File: src/rtl/wisc_pkg.sv
// Shared encodings for the flag unit.
//   CCC_*   : 3-bit branch condition codes decoded by cond_eval.
//   state_t : 2-bit halt-sequencing FSM state (RUN=00, DRAIN=01, HALTED=10).
//   CNT_W   : width of the branch statistics counters.
package wisc_pkg;

  localparam logic [2:0] CCC_NEQ    = 3'b000;
  localparam logic [2:0] CCC_EQ     = 3'b001;
  localparam logic [2:0] CCC_GT     = 3'b010;
  localparam logic [2:0] CCC_LT     = 3'b011;
  localparam logic [2:0] CCC_GTE    = 3'b100;
  localparam logic [2:0] CCC_LTE    = 3'b101;
  localparam logic [2:0] CCC_OVFL   = 3'b110;
  localparam logic [2:0] CCC_UNCOND = 3'b111;

  localparam int CNT_W = 16;

  typedef enum logic [1:0] {
    ST_RUN    = 2'b00,
    ST_DRAIN  = 2'b01,
    ST_HALTED = 2'b10
  } state_t;

endpackage

File: src/rtl/flag_unit_if.sv
// Pipeline-side bus of the flag unit.
//   master : pipeline control (drives EX/ID/WB info, samples decision/flags/stats)
//   slave  : flag_unit (samples pipeline info, drives taken/flags/halted/counters)
interface flag_unit_if;
  import wisc_pkg::*;

  logic             ex_valid;
  logic             ex_set_n;
  logic             ex_set_z;
  logic             ex_set_v;
  logic             ex_n;
  logic             ex_z;
  logic             ex_v;
  logic             stall;
  logic             flush;
  logic             id_branch;
  logic [2:0]       id_ccc;
  logic             id_halt;
  logic             wb_halt;
  logic             taken;
  logic             flag_n;
  logic             flag_z;
  logic             flag_v;
  logic             halted;
  logic [CNT_W-1:0] br_cnt;
  logic [CNT_W-1:0] tk_cnt;

  modport master (
    output ex_valid, ex_set_n, ex_set_z, ex_set_v, ex_n, ex_z, ex_v,
    output stall, flush, id_branch, id_ccc, id_halt, wb_halt,
    input  taken, flag_n, flag_z, flag_v, halted, br_cnt, tk_cnt
  );

  modport slave (
    input  ex_valid, ex_set_n, ex_set_z, ex_set_v, ex_n, ex_z, ex_v,
    input  stall, flush, id_branch, id_ccc, id_halt, wb_halt,
    output taken, flag_n, flag_z, flag_v, halted, br_cnt, tk_cnt
  );

endinterface

File: src/rtl/flag_unit_cond_eval.sv
// Combinational branch condition evaluator.
//   ccc     : condition code (wisc_pkg CCC_*)
//   n, z, v : flag values to test
//   out     : 1 when the condition holds
module cond_eval
  import wisc_pkg::*;
(
  input  logic [2:0] ccc,
  input  logic       n,
  input  logic       z,
  input  logic       v,
  output logic       out
);

  always_comb begin
    out = 1'b0;
    unique case (ccc)
      CCC_NEQ:    out = ~z;
      CCC_EQ:     out = z;
      CCC_GT:     out = ~z & ~n;
      CCC_LT:     out = n;
      CCC_GTE:    out = ~n | z;
      CCC_LTE:    out = n | z;
      CCC_OVFL:   out = v;
      CCC_UNCOND: out = 1'b1;
      default:    out = 1'b0;
    endcase
  end

endmodule

File: src/rtl/flag_unit.sv
// Architectural N/Z/V flags, zero-latency branch decision, halt sequencing
// and saturating branch statistics.
//   clk   : pipeline clock
//   rst_n : synchronous active-low reset
//   bus   : flag_unit_if.slave (EX flag results, stall/flush, ID branch/halt,
//           WB halt in; taken, flags, halted, br_cnt, tk_cnt out)
module flag_unit
  import wisc_pkg::*;
(
  input logic       clk,
  input logic       rst_n,
  flag_unit_if.slave bus
);

  state_t           state;
  state_t           state_nxt;
  logic             flag_n;
  logic             flag_z;
  logic             flag_v;
  logic [CNT_W-1:0] br_cnt;
  logic [CNT_W-1:0] tk_cnt;
  logic             commit;
  logic             res_n;
  logic             res_z;
  logic             res_v;
  logic             cond_out;
  logic             taken;
  logic             halted;
  logic             cnt_en;

  function automatic logic [CNT_W-1:0] sat_inc(input logic [CNT_W-1:0] x);
    return (x == '1) ? x : x + CNT_W'(1);
  endfunction

  assign commit = bus.ex_valid & ~bus.stall & ~bus.flush & (state != ST_HALTED);

  // A branch in ID sees the flags its EX predecessor is producing this cycle,
  // even while EX is stalled, so the decision never has to wait.
  assign res_n = (bus.ex_valid & ~bus.flush & bus.ex_set_n) ? bus.ex_n : flag_n;
  assign res_z = (bus.ex_valid & ~bus.flush & bus.ex_set_z) ? bus.ex_z : flag_z;
  assign res_v = (bus.ex_valid & ~bus.flush & bus.ex_set_v) ? bus.ex_v : flag_v;

  cond_eval u_cond (
    .ccc (bus.id_ccc),
    .n   (res_n),
    .z   (res_z),
    .v   (res_v),
    .out (cond_out)
  );

  // State register
  always_ff @(posedge clk) begin
    if (!rst_n) state <= ST_RUN;
    else        state <= state_nxt;
  end

  // Next-state logic. A HLT reaching WB is architecturally committed, so it
  // wins over a same-cycle flush (which only squashes younger EX/ID work).
  always_comb begin
    state_nxt = state;
    unique case (state)
      ST_RUN: begin
        if (bus.wb_halt)                                  state_nxt = ST_HALTED;
        else if (bus.id_halt & ~bus.stall & ~bus.flush)   state_nxt = ST_DRAIN;
      end
      ST_DRAIN: begin
        if (bus.wb_halt)    state_nxt = ST_HALTED;
        else if (bus.flush) state_nxt = ST_RUN;
      end
      ST_HALTED: state_nxt = ST_HALTED;
      default:   state_nxt = ST_RUN;
    endcase
  end

  // Output logic: branches are only resolved and counted while running.
  always_comb begin
    taken  = 1'b0;
    halted = 1'b0;
    cnt_en = 1'b0;
    unique case (state)
      ST_RUN: begin
        taken  = bus.id_branch & ~bus.flush & cond_out;
        cnt_en = bus.id_branch & ~bus.stall & ~bus.flush;
      end
      ST_HALTED: halted = 1'b1;
      default: ;
    endcase
  end

  always_ff @(posedge clk) begin
    if (!rst_n) begin
      flag_n <= 1'b0;
      flag_z <= 1'b0;
      flag_v <= 1'b0;
      br_cnt <= '0;
      tk_cnt <= '0;
    end else begin
      if (commit & bus.ex_set_n) flag_n <= bus.ex_n;
      if (commit & bus.ex_set_z) flag_z <= bus.ex_z;
      if (commit & bus.ex_set_v) flag_v <= bus.ex_v;
      if (cnt_en) begin
        br_cnt <= sat_inc(br_cnt);
        if (taken) tk_cnt <= sat_inc(tk_cnt);
      end
    end
  end

  assign bus.taken  = taken;
  assign bus.halted = halted;
  assign bus.flag_n = flag_n;
  assign bus.flag_z = flag_z;
  assign bus.flag_v = flag_v;
  assign bus.br_cnt = br_cnt;
  assign bus.tk_cnt = tk_cnt;

endmodule

File: src/flat_wrapper.sv
// flat-port wrapper written by rule: the top's interface ports become plain ports
module flag_unit_flat import wisc_pkg::*;
  (clk, rst_n, bus_ex_valid, bus_ex_set_n, bus_ex_set_z, bus_ex_set_v, bus_ex_n, bus_ex_z, bus_ex_v, bus_stall, bus_flush, bus_id_branch, bus_id_ccc, bus_id_halt, bus_wb_halt, bus_taken, bus_flag_n, bus_flag_z, bus_flag_v, bus_halted, bus_br_cnt, bus_tk_cnt);
  flag_unit_if bus_i ();
  input logic clk;
  input logic rst_n;
  input wire logic [$bits(bus_i.ex_valid)-1:0] bus_ex_valid;
  input wire logic [$bits(bus_i.ex_set_n)-1:0] bus_ex_set_n;
  input wire logic [$bits(bus_i.ex_set_z)-1:0] bus_ex_set_z;
  input wire logic [$bits(bus_i.ex_set_v)-1:0] bus_ex_set_v;
  input wire logic [$bits(bus_i.ex_n)-1:0] bus_ex_n;
  input wire logic [$bits(bus_i.ex_z)-1:0] bus_ex_z;
  input wire logic [$bits(bus_i.ex_v)-1:0] bus_ex_v;
  input wire logic [$bits(bus_i.stall)-1:0] bus_stall;
  input wire logic [$bits(bus_i.flush)-1:0] bus_flush;
  input wire logic [$bits(bus_i.id_branch)-1:0] bus_id_branch;
  input wire logic [$bits(bus_i.id_ccc)-1:0] bus_id_ccc;
  input wire logic [$bits(bus_i.id_halt)-1:0] bus_id_halt;
  input wire logic [$bits(bus_i.wb_halt)-1:0] bus_wb_halt;
  output wire logic [$bits(bus_i.taken)-1:0] bus_taken;
  output wire logic [$bits(bus_i.flag_n)-1:0] bus_flag_n;
  output wire logic [$bits(bus_i.flag_z)-1:0] bus_flag_z;
  output wire logic [$bits(bus_i.flag_v)-1:0] bus_flag_v;
  output wire logic [$bits(bus_i.halted)-1:0] bus_halted;
  output wire logic [$bits(bus_i.br_cnt)-1:0] bus_br_cnt;
  output wire logic [$bits(bus_i.tk_cnt)-1:0] bus_tk_cnt;
  assign bus_i.ex_valid = bus_ex_valid;
  assign bus_i.ex_set_n = bus_ex_set_n;
  assign bus_i.ex_set_z = bus_ex_set_z;
  assign bus_i.ex_set_v = bus_ex_set_v;
  assign bus_i.ex_n = bus_ex_n;
  assign bus_i.ex_z = bus_ex_z;
  assign bus_i.ex_v = bus_ex_v;
  assign bus_i.stall = bus_stall;
  assign bus_i.flush = bus_flush;
  assign bus_i.id_branch = bus_id_branch;
  assign bus_i.id_ccc = bus_id_ccc;
  assign bus_i.id_halt = bus_id_halt;
  assign bus_i.wb_halt = bus_wb_halt;
  assign bus_taken = bus_i.taken;
  assign bus_flag_n = bus_i.flag_n;
  assign bus_flag_z = bus_i.flag_z;
  assign bus_flag_v = bus_i.flag_v;
  assign bus_halted = bus_i.halted;
  assign bus_br_cnt = bus_i.br_cnt;
  assign bus_tk_cnt = bus_i.tk_cnt;
  flag_unit u_core (.clk(clk), .rst_n(rst_n), .bus(bus_i));
endmodule
File: config.mk
export PLATFORM = ihp-sg13g2
export DESIGN_NAME = flag_unit_flat
export DESIGN_NICKNAME = d
export VERILOG_FILES = /design/src/rtl/wisc_pkg.sv /design/src/rtl/flag_unit_if.sv /design/src/rtl/flag_unit_cond_eval.sv /design/src/rtl/flag_unit.sv /design/src/flat_wrapper.sv
export SDC_FILE = /design/constraint.sdc
export NUM_CORES = 1
export LEC_CHECK = 0
export BUFFER_PORTS_ARGS = -buffer_cell sg13g2_buf_1
export CORE_ASPECT_RATIO = 1.75
export CORE_MARGIN = 17
export CORE_UTILIZATION = 49
export DETAILED_ROUTE_END_ITERATION = 12
export PLACE_DENSITY_LB_ADDON = 0.25
export RECOVER_POWER = 100
export SKIP_CTS_REPAIR_TIMING = 1
export SLEW_MARGIN = 20
export SYNTH_ARGS = -nofsm -noshare
export SYNTH_HDL_FRONTEND = slang
export SYNTH_SLANG_ARGS = --single-unit
export TNS_END_PERCENT = 1
File: constraint.sdc
create_clock -name clk -period 1.14 [get_ports clk]
set_input_delay 0.114 -clock clk [delete_from_list [all_inputs] [get_ports clk]]
set_output_delay 0.114 -clock clk [all_outputs]
set_load 0.005 [all_outputs]
==> key figures, run 1 <==
Status
  • Status: complete, but fails checks
  • Failing checks: setup timing

Layout
  • Multi-input logic area: 1930 um^2
  • Register Area: 1820 um^2
  • Filler cell count: 363
  • Layout area overhead: 42.3%
  • Fraction of layout instances using a drive strength above 1: 10.9%
  • # diodes: 0
  • Nets: 447

Clock network
  • Root buffer cell: buf_4
  • Htree depth: 3
  • Max Root-Sink Buffers: 2
  • CTS Buf Count: 9
  • Clk sinks: 37
  • CTS tree: done
  • Clock latency on the worst-skew pair: 230 ps
  • Worst-path clk slew: 40 ps

Pwr
  • PD cells: 474 nW/um^2
  • VDD IR max: 0.00495 V
  • P_leak: 156 nW

Critical path
  • Crit Path Max Fanout: 4
  • Crit. End Element: flop
  • Required @ worst endpoint: 1250 ps
  • WP data arrival: 1420 ps
  • Setup slack, reg-to-reg: -170 ps
  • Critical Path Source Type: flop
  • FF-to-FF End: u_core.bus.tk_cnt[3]
  • RR Startpoint: u_core.bus.flag_n
  • Worst R2R Path Depth: 8
  • Critical path class: reg -> reg

Timing
  • Worst Tran Pin Value: 217 ps
  • Setup TNS: -2100 ps
  • RSZ-0062 raised after global routing: true
  • Final Skew: 5.81 ps
  • Max-fanout violation count: 0
  • Post-route minimum period: 1310 ps
  • Setup ws final: -166 ps
  • Endpoints failing setup: 20
  • Final Cycle Share: 115%
  • Max-slew violations: 0
  • Hold Fails Final Rpt: 0
  • Fmax: 766 MHz
  • Slew HR: 91.3%

Drt
  • Via Count: 2221
  • Avg WL per Cell: 19.2 um
  • Drt drc: 0
  • DR vias/cell: 5.15
  • Post-DRT Antenna Nets: 0
  • WL Metal3: 2720 um
  • Drt pass-1 iters: 4
  • Initial DRC count: 107
  • WL Metal4: 432 um
  • Routed Wire Length: 8260 um
  • Metal2 wire length: 5100 um

Global route
  • First-pass GRT wire length: 12900 um
  • Initial antenna violation count: 0
  • Vias in the first global route: 2149
  • Gr ovfl total: 0
  • Largest net degree at the start of global routing: 9
  • Total track usage: 7.96%

Placed design
  • Detailed Place HPWL: 6440 um
  • Placer Congestion: 0.486
  • Post-Place Worst Slack: -353 ps
  • PortBufs: 53

Hold path
  • Worst hold endpoint: u_core.state[0]
  • Hold Path Class: in -> reg
  • HP Start: bus_wb_halt
  • Hold Path Cell Cnt: 2

Logic synthesis
  • Yosys top cell area share: 47.4%
  • Post-synth top area cell: dfrbpq_1
  • Mapped cell area: 3820 um^2
  • Yosys reg bits: 37
  • Register area share after synthesis: 47.4%
  • Yosys cell types: 32
  • Mapped Cells: 238
  • Yosys warns: 1
  • Predominant post-synthesis flop cell: dfrbpq_1
  • Avg Cell Area, Syn: 16.1 um^2
  • Largest cells by area after synthesis: dfrbpq_1 47%, nor2_1 5.5%, a21oi_1 3.8%

Floorplanning
  • Well tap count: 0
  • I/O pin cnt: 54
  • Die area: 15200 um^2
  • Die height: 151 um
  • Core footprint: 7510 um^2
  • Chip Width: 101 um
  • Starting density of the core: 50.9%
  • Cell Rows: 30

Run
  • Maxcap violations: 0
## kinds of logic (layout without fill, tap and decap cells)
| group | Yosys count | count (layout) | synth area share [%] |
|---|---|---|---|
| buffers and inverters | 21 | 178 | 4.23 |
| xor gates and xnor gates | 13 | 13 | 4.94 |
| AOI/OAI and AO/OA | 37 | 37 | 9.68 |
| other | 1 | 37 | 0.190 |
| muxes | 7 | 7 | 3.32 |
| and+or+nand+nor | 122 | 122 | 30.2 |
| DFF | 37 | 37 | 47.4 |
## layout by cell type, fill, tap and decap left out, types with 2 or more instances in the layout
master	synthesis	routed
buf_4	2	10
o21ai_1	13	13
nor3_1	9	2
nor2b_1	4	4
a22oi_1	2	2
xnor2_1	3	3
or3_1	9	8
mux2_1	7	7
nand3_1	16	16
buf_1	4	138
xor2_1	10	10
nand2_1	19	16
a221oi_1	5	5
buf_8	1	4
nand2_2	0	3
tiehi	1	37
dfrbpq_1	37	33
nor4_2	3	5
a21oi_1	16	15
nor2_1	29	29
and4_1	3	3
nor3_2	1	8
dfrbpq_2	0	4
nand3b_1	3	3
buf_2	1	10
nand4_1	9	9
and2_1	10	10
inv_1	13	16
## metrics by stage
step	util, %	cells	total power (W)	hold slack [ps]	cell area [um^2]
2_1_floorplan	-	274	0.00188	175	4080
3_3_place_gp	67.7	414	0.00194	267	5090
3_5_place_dp	67.7	414	0.00194	272	5090
4_1_cts	69.7	426	0.00256	22.5	5230
5_1_grt	72.4	431	0.00267	11.8	5440
6_report	72.4	431	0.00258	27.5	5440
## final cells by class
cell class	count	share of cell area, %
tie	37	4.94
timing repair buffer	153	22.1
clock buffer	9	2.40
clock inverter	3	0.300
multi-input combinational	179	35.5
sequential	37	33.5
inverter	13	1.30
## routing by layer
metal	vias up	track usage (%)	share of wire, %
Metal1	1221	-	-
Metal2	940	23.3	62
Metal3	60	9.19	33
Metal4	0	1.02	5.2
Metal5	-	0	0
## sequential cells by signal (all words and copies together), names as in the netlist
signal,cells
u_core.bus.flag_n,1
u_core.bus.tk_cnt,16
u_core.bus.flag_z,1
u_core.state,2
u_core.bus.br_cnt,16
u_core.bus.flag_v,1
## how the worst max path moves through the flow
| stage | startpoint | to |
|---|---|---|
| after floorplan | u_core.bus.tk_cnt[5] | u_core.bus.tk_cnt[10] |
| after global placement | bus_flush | u_core.bus.tk_cnt[6] |
| after detailed placement | bus_flush | u_core.bus.tk_cnt[6] |
| after CTS | u_core.bus.flag_n | bus_taken |
| after global routing | u_core.bus.flag_z | bus_taken |
| final | u_core.bus.flag_n | u_core.bus.tk_cnt[3] |
## synth_stat cells (all sizes together), types with 6 or more instances
master / number
nand2: 19
nor3: 10
or3: 9
nor4: 6
and2: 10
mux2: 7
nand3: 16
xor2: 10
o21ai: 13
nor2: 29
inv: 13
nand4: 9
buf: 8
a21oi: 16
dfrbpq: 37
## worst max-delay path: stages, from the launching register on
cell and delay (ps):
dfrbpq_2 200, mux2_1 130, buf_1 70, a221oi_1 150, a221oi_1 80, buf_2 120
buf_2 100, nor4_2 140, mux2_1 190
## where the power goes
| part | internal [W] | switching [W] | total (W) |
|---|---|---|---|
| registers | 0.00176 | 0.00000232 | 0.00177 |
| clock network | 0.000297 | 0.000318 | 0.000615 |
| logic | 0.0000855 | 0.000109 | 0.000195 |
Power figures use the tool's default switching activity.
==> run 2: changes to the inputs <==
SKIP_CTS_REPAIR_TIMING = not set   (was 1)
==> run 2 against run 1 <==
  * The flow still finishes with violations (setup timing)
  * Hold slack is essentially flat
  * Critical path depth unchanged
  * Utilization about the same
  * Global-route usage up 0.47 points
  * Setup slack better by 30 ps
  * Combinational power hardly changed
  * Power about the same
  * Count of clock-buffer cells in the layout did not move
  * Die area did not move
  * Wire length increased by 2.3%
  * Non-clock buffer count increased by 1
  * Sequential share of layout area fell by 0.056 points
==> key figures, run 2 (same netlist as run 1, synthesis figures left out) <==
Floorplanning
  • Die height: 151 um (unchanged)
  • Chip Width: 101 um (unchanged)
  • Core footprint: 7510 um^2 (unchanged)
  • Starting density of the core: 50.9% (unchanged)
  • I/O pin cnt: 54 (unchanged)
  • Die area: 15200 um^2 (unchanged)
  • Cell Rows: 30 (unchanged)
  • Well tap count: 0 (unchanged)

Layout
  • Leading registers by flop count: u_core.bus.br_cnt: 16 flops, u_core.bus.tk_cnt: 16 flops, u_core.state: 2 flops
  • Fraction of layout instances using a drive strength above 1: 10.2% (-0.72 points)
  • Layout area overhead: 42.4% (about the same)
  • Most frequent cells in the layout: 140 x buf_1, 37 x tiehi, 34 x dfrbpq_1
  • Nets: 448 (+0.22%)
  • # diodes: 0 (unchanged)
  • Finished Cell Area: 5440 um^2 (about the same)
  • Most common cell after layout, fill and taps aside: buf_1

Critical path
  • Critical Path Source Type: flop
  • RR Startpoint: u_core.bus.flag_z
  • CP max stage cell: a221oi_1
  • Crit Path Max Fanout: 7 (+3)
  • Setup slack, reg-to-reg: -140 ps (+30 ps)
  • Required @ worst endpoint: 1240 ps (about the same)
  • FF-to-FF End: u_core.bus.tk_cnt[13]
  • CP peak stage delay: 210 ps (about the same)
  • CP cell instances: a221oi_1 -> o21ai_1 -> a221oi_1 -> buf_2 -> buf_2 -> buf_8 -> o21ai_1 -> a21oi_1
  • Worst R2R Path Depth: 8 (unchanged)
  • Crit. End Element: flop
  • Critical path class: reg -> reg
  • WP data arrival: 1380 ps (-40 ps)

Global route
  • First-pass GRT wire length: 13600 um (+5.4%)
  • Gr ovfl total: 0 (unchanged)
  • Largest net degree at the start of global routing: 9 (unchanged)
  • Total track usage: 8.44% (+0.47 points)
  • Initial antenna violation count: 0 (unchanged)
  • Vias in the first global route: 2223 (+3.4%)

Timing
  • Max-fanout violation count: 0 (unchanged)
  • Hold Fails Final Rpt: 0 (unchanged)
  • Worst Tran Pin Value: 217 ps (+0.0343 ps)
  • Final Skew: 6.39 ps (+0.579 ps)
  • Setup TNS: -1780 ps (+325 ps)
  • Max-slew violations: 0 (unchanged)
  • Final Cycle Share: 112% (-2.6 points)
  • RSZ-0062 raised after global routing: true
  • Endpoints failing setup: 22 (+10%)
  • Setup ws final: -137 ps (+29.6 ps)
  • Post-route minimum period: 1280 ps (-29.6 ps)
  • Fmax: 783 MHz (+2.3%)
  • Slew HR: 91.3% (about the same)

Pwr
  • Flop pwr share: 68.5% (about the same)
  • P_leak: 155 nW (-0.27%)
  • VDD IR max: 0.00482 V (-2.6%)
  • Sw Ratio: 16.7% (+0.035 points)
  • Internal: 0.00214 W (about the same)
  • Clock Power Share: 23.9% (about the same)
  • Switching pwr: 0.000430 W (+0.20%)
  • PD cells: 473 nW/um^2 (about the same)
  • Total Power: 0.00258 W (about the same)
  • Comb pwr share: 7.6% (about the same)

Drt
  • Drt drc: 0 (unchanged)
  • Initial DRC count: 165 (+54%)
  • DR vias/cell: 5.15 (about the same)
  • Via Count: 2226 (+0.23%)
  • Routed Wire Length: 8440 um (+2.3%)
  • Drt pass-1 iters: 4 (unchanged)
  • Post-DRT Antenna Nets: 0 (unchanged)
  • Avg WL per Cell: 19.5 um (+2.0%)

Clock network
  • Root buffer cell: buf_4
  • Clock latency on the worst-skew pair: 230 ps (about the same)
  • Clk sinks: 37 (unchanged)
  • Worst-path clk slew: 50 ps (about the same)
  • Htree depth: 3 (unchanged)
  • Max Root-Sink Buffers: 2 (unchanged)
  • CTS Hold Bufs: 0
  • CTS Buf Count: 9 (unchanged)
  • CTS tree: done

Hold path
  • HP Start: bus_wb_halt
  • Hold Path Cell Cnt: 2 (unchanged)
  • Hold Path Class: in -> reg
  • Worst hold endpoint: u_core.state[0]

Placed design
  • Detailed Place HPWL: 6440 um (unchanged)
  • Post-Place Worst Slack: -353 ps (unchanged)
  • DP Area: 5090 um^2 (unchanged)
  • PortBufs: 53 (unchanged)
  • Placer Congestion: 0.486 (unchanged)

Status
  • Failing checks: setup timing
  • Status: complete, but fails checks

Run
  • Maxcap violations: 0 (unchanged)
-- run 2: final cells by class --
| class | instances | area [um^2] |
|---|---|---|
| fillers | 361 | 2070 |
| inverters | 13 | 70.8 |
| clock buffers | 9 | 131 |
| clock inverters | 3 | 16.3 |
| repair buffers | 154 | 1210 |
| multi-input cells | 179 | 1930 |
| flip-flops and latches | 37 | 1820 |
| tie cells | 37 | 269 |
-- run 2: per-stage QoR --
step           std cells  util, %  hold slack [ps]
2_1_floorplan        274        -              175
6_report             432     72.4             27.8
4_1_cts              432     72.2             22.5
3_5_place_dp         414     67.7              272
3_3_place_gp         414     67.7              267
5_1_grt              432     72.4             11.7
-- run 2: worst max path at each step --
stage / start / endpoint / slack, ps / cells after the start
floorplan: u_core.bus.tk_cnt[5] / u_core.bus.tk_cnt[10] / -80 / 6
global placement: bus_flush / u_core.bus.tk_cnt[6] / -300 / 9
detailed placement: bus_flush / u_core.bus.tk_cnt[6] / -350 / 9
CTS: u_core.bus.flag_n / bus_taken / -140 / 6
global route: u_core.bus.flag_n / bus_taken / -260 / 7
finish: u_core.bus.flag_z / u_core.bus.tk_cnt[13] / -140 / 8
-- run 2: critical path, delay by kind of cell (launching register included) --
kind            cells  cell delay (ps)
compound gates      5              630
flops               1              190
buf+inv             3              320
-- run 2: layer usage --
layer | global-route usage (%) | routed length (um) | vias up
Metal1 | - | - | 1219
Metal5 | 0 | 0 | -
Metal4 | 0.991 | 442 | 0
Metal3 | 9.39 | 2720 | 62
Metal2 | 25.2 | 5280 | 945
-- run 2: timing repair --
action                                  4_1_cts  5_1_grt
setup buffers                                 6        0
endpoints found under the setup margin       30       32
gates resized for setup                      23        5
pin swaps                                    28        8
-- run 2: power groups by stage --
stage	clock network, W	registers (W)	logic (W)
2_1_floorplan	0	0.00179	0.0000901
3_3_place_gp	0	0.00179	0.000152
3_5_place_dp	0	0.00179	0.000156
4_1_cts	0.000636	0.00176	0.000189
5_1_grt	0.000691	0.00176	0.000218
6_report	0.000615	0.00177	0.000195
==> run 3: changes to the inputs <==
SKIP_LAST_GASP = 1   (was not set)
==> run 3 against run 2 <==
  * The run still ends with setup timing unresolved
  * Non-clock buffer count is 2 higher
  * Clock skew grew 0.74 ps
  * First-iteration DRC count increased by 24%
  * Sequential power barely moved
  * Setup slack worse by 75 ps
  * Count of clock-buffer cells in the layout is the same
  * Fmax fell by 5.5%
  * Combinational power is essentially flat
  * Highest routed layer is now Metal5
==> key figures, run 3 (same netlist as run 1, synthesis figures left out) <==
Status
  • Status: complete, but fails checks
  • Failing checks: setup timing

Timing
  • RSZ-0062 raised after global routing: true
  • Setup TNS: -3010 ps (-1230 ps)
  • Hold_ws: 26.8 ps (-0.960 ps)
  • Setup ws final: -211 ps (-74.9 ps)
  • Slew HR: 91.2% (-0.10 points)
  • Fmax: 740 MHz (-5.5%)
  • Max-fanout violation count: 0 (unchanged)
  • Endpoints failing setup: 27 (+23%)
  • Max-slew violations: 0 (unchanged)
  • Hold Fails Final Rpt: 0 (unchanged)
  • Final Skew: 7.13 ps (+0.741 ps)
  • Final Cycle Share: 119% (+6.6 points)
  • Worst Tran Pin Value: 220 ps (+2.56 ps)
  • Post-route minimum period: 1350 ps (+74.9 ps)

Critical path
  • WP data arrival: 1470 ps (+90 ps)
  • Critical Path Source Type: flop
  • Crit. End Element: flop
  • Worst R2R Path Depth: 9 (+1)
  • FF-to-FF End: u_core.bus.tk_cnt[2]
  • Crit Path Max Fanout: 4 (-3)
  • RR Startpoint: u_core.bus.flag_n
  • Worst setup startpoint: u_core.bus.flag_n
  • Setup slack, reg-to-reg: -210 ps (-70 ps)
  • Worst Setup EP: u_core.bus.tk_cnt[2]
  • Critical path class: reg -> reg
  • Required @ worst endpoint: 1260 ps (+20 ps)

Pwr
  • P_leak: 158 nW (+1.3%)
  • PD cells: 478 nW/um^2 (+1.1%)
  • VDD IR max: 0.00471 V (-2.3%)

Layout
  • Nets: 450 (+0.45%)
  • Filler cell count: 368 (+1.9%)
  • Most common cell after layout, fill and taps aside: buf_1
  • Leading registers by flop count: u_core.bus.br_cnt: 16 flops, u_core.bus.tk_cnt: 16 flops, u_core.state: 2 flops
  • Most frequent cells in the layout: 143 x buf_1, 37 x tiehi, 34 x dfrbpq_1
  • # diodes: 0 (unchanged)
  • Fraction of layout instances using a drive strength above 1: 7.60% (-2.6 points)
  • Fin cells: 434 (+0.46%)
  • Layout area overhead: 40.8%

Clock network
  • Clock latency on the worst-skew pair: 230 ps (about the same)
  • Htree depth: 3 (unchanged)
  • CTS tree: done
  • Max Root-Sink Buffers: 2 (unchanged)
  • Clk sinks: 37 (unchanged)
  • Root buffer cell: buf_4
  • CTS Buf Count: 9 (unchanged)
  • Worst-path clk slew: 50 ps (about the same)
  • CTS Hold Bufs: 0 (unchanged)

Global route
  • Gr ovfl total: 0 (unchanged)
  • Total track usage: 8.20% (-0.24 points)
  • Initial antenna violation count: 0 (unchanged)
  • Largest net degree at the start of global routing: 9 (unchanged)
  • Vias in the first global route: 2183 (-1.8%)
  • First-pass GRT wire length: 13300 um (-2.5%)

Drt
  • Drt drc: 0 (unchanged)
  • DR vias/cell: 5.24 (+1.8%)
  • Avg WL per Cell: 19.2 um (-1.5%)
  • Via Count: 2276 (+2.2%)
  • Routed Wire Length: 8350 um (-1.1%)
  • Drt pass-1 iters: 4 (unchanged)
  • Post-DRT Antenna Nets: 0 (unchanged)
  • Initial DRC count: 204 (+24%)

Floorplanning
  • Die height: 151 um (unchanged)
  • Starting density of the core: 50.9% (unchanged)
  • I/O pin cnt: 54 (unchanged)
  • Chip Width: 101 um (unchanged)
  • Cell Rows: 30 (unchanged)
  • Die area: 15200 um^2 (unchanged)
  • Well tap count: 0 (unchanged)
  • Core footprint: 7510 um^2 (unchanged)

Placed design
  • PortBufs: 53 (unchanged)
  • Detailed Place HPWL: 6440 um (unchanged)
  • DP Cell Count: 414 (unchanged)
  • Placer Congestion: 0.486 (unchanged)

Run
  • Maxcap violations: 0 (unchanged)

Hold path
  • Hold Path Class: in -> reg
-- run 3: cell types whose count changed in the layout (fill, tap and decap cells not counted), moves of 2 or more --
cell	change
nor3_2	-5
nor4_1	+2
buf_1	+3
nor3_1	+5
nand2_1	+2
nand2_2	-2
a21oi_1	+2
nor4_2	-2
a21oi_2	-2
-- run 3: per-stage QoR --
step                      setup slack [ps]  power (W)  instance area, um^2  util (%)
after floorplan                      -75.1    0.00188                 4080         -
after global placement                -297    0.00194                 5090      67.7
after detailed placement              -353    0.00194                 5090      67.7
after CTS                             -137    0.00258                 5330      71.0
after global routing                  -282    0.00267                 5380      71.6
final                                 -211    0.00257                 5380      71.6
-- run 3: routing by layer --
metal | share of wire, % | GRT usage (%) | wire, um
Metal2 | 59 | 24.4 | 4940
Metal3 | 32 | 9.17 | 2680
Metal4 | 8.8 | 0.991 | 733
Metal5 | 0.060 | 0 | 5
-- run 3: worst min path at each step --
stage,endpoint,slack [ps],cells after the start,start
after floorplan,u_core.state[0],170,1,bus_wb_halt
after global placement,u_core.state[0],270,2,bus_wb_halt
after detailed placement,u_core.state[0],270,2,bus_wb_halt
after CTS,u_core.state[0],20,2,bus_wb_halt
after global routing,u_core.state[0],10,2,bus_wb_halt
final,u_core.state[0],30,2,bus_wb_halt
-- run 3: what timing repair did --
action,CTS,global route
setup endpoints to repair,30,32
pin swaps,7,8
resized for setup,10,5
endpoints found under the hold margin,0,0
setup buffers,6,2
-- run 3: power breakdown --
group | total (W) | internal, W | switching, W
Combinational | 0.000195 | 0.0000858 | 0.000109
Sequential | 0.00177 | 0.00176 | 0.00000240
Clock | 0.000615 | 0.000297 | 0.000317
Total | 0.00257 | 0.00215 | 0.000429
-- run 3: cell type report --
class	count	area, um^2	share of cell area, %
Multi-Input combinational cell	179	1860	34.5
Sequential cell	37	1820	33.8
Timing Repair Buffer	156	1220	22.7
Tie cell	37	269	4.99
Clock buffer	9	131	2.43
Inverter	13	70.8	1.31
Clock inverter	3	16.3	0.303
-- run 3: worst max-delay path: stages, from the launching register on --
cell and delay, ps:
dfrbpq_2 210, mux2_1 140, buf_1 80, a221oi_1 140
a221oi_1 80, buf_2 120, buf_1 70, buf_2 90
nor3_1 130, mux2_1 180
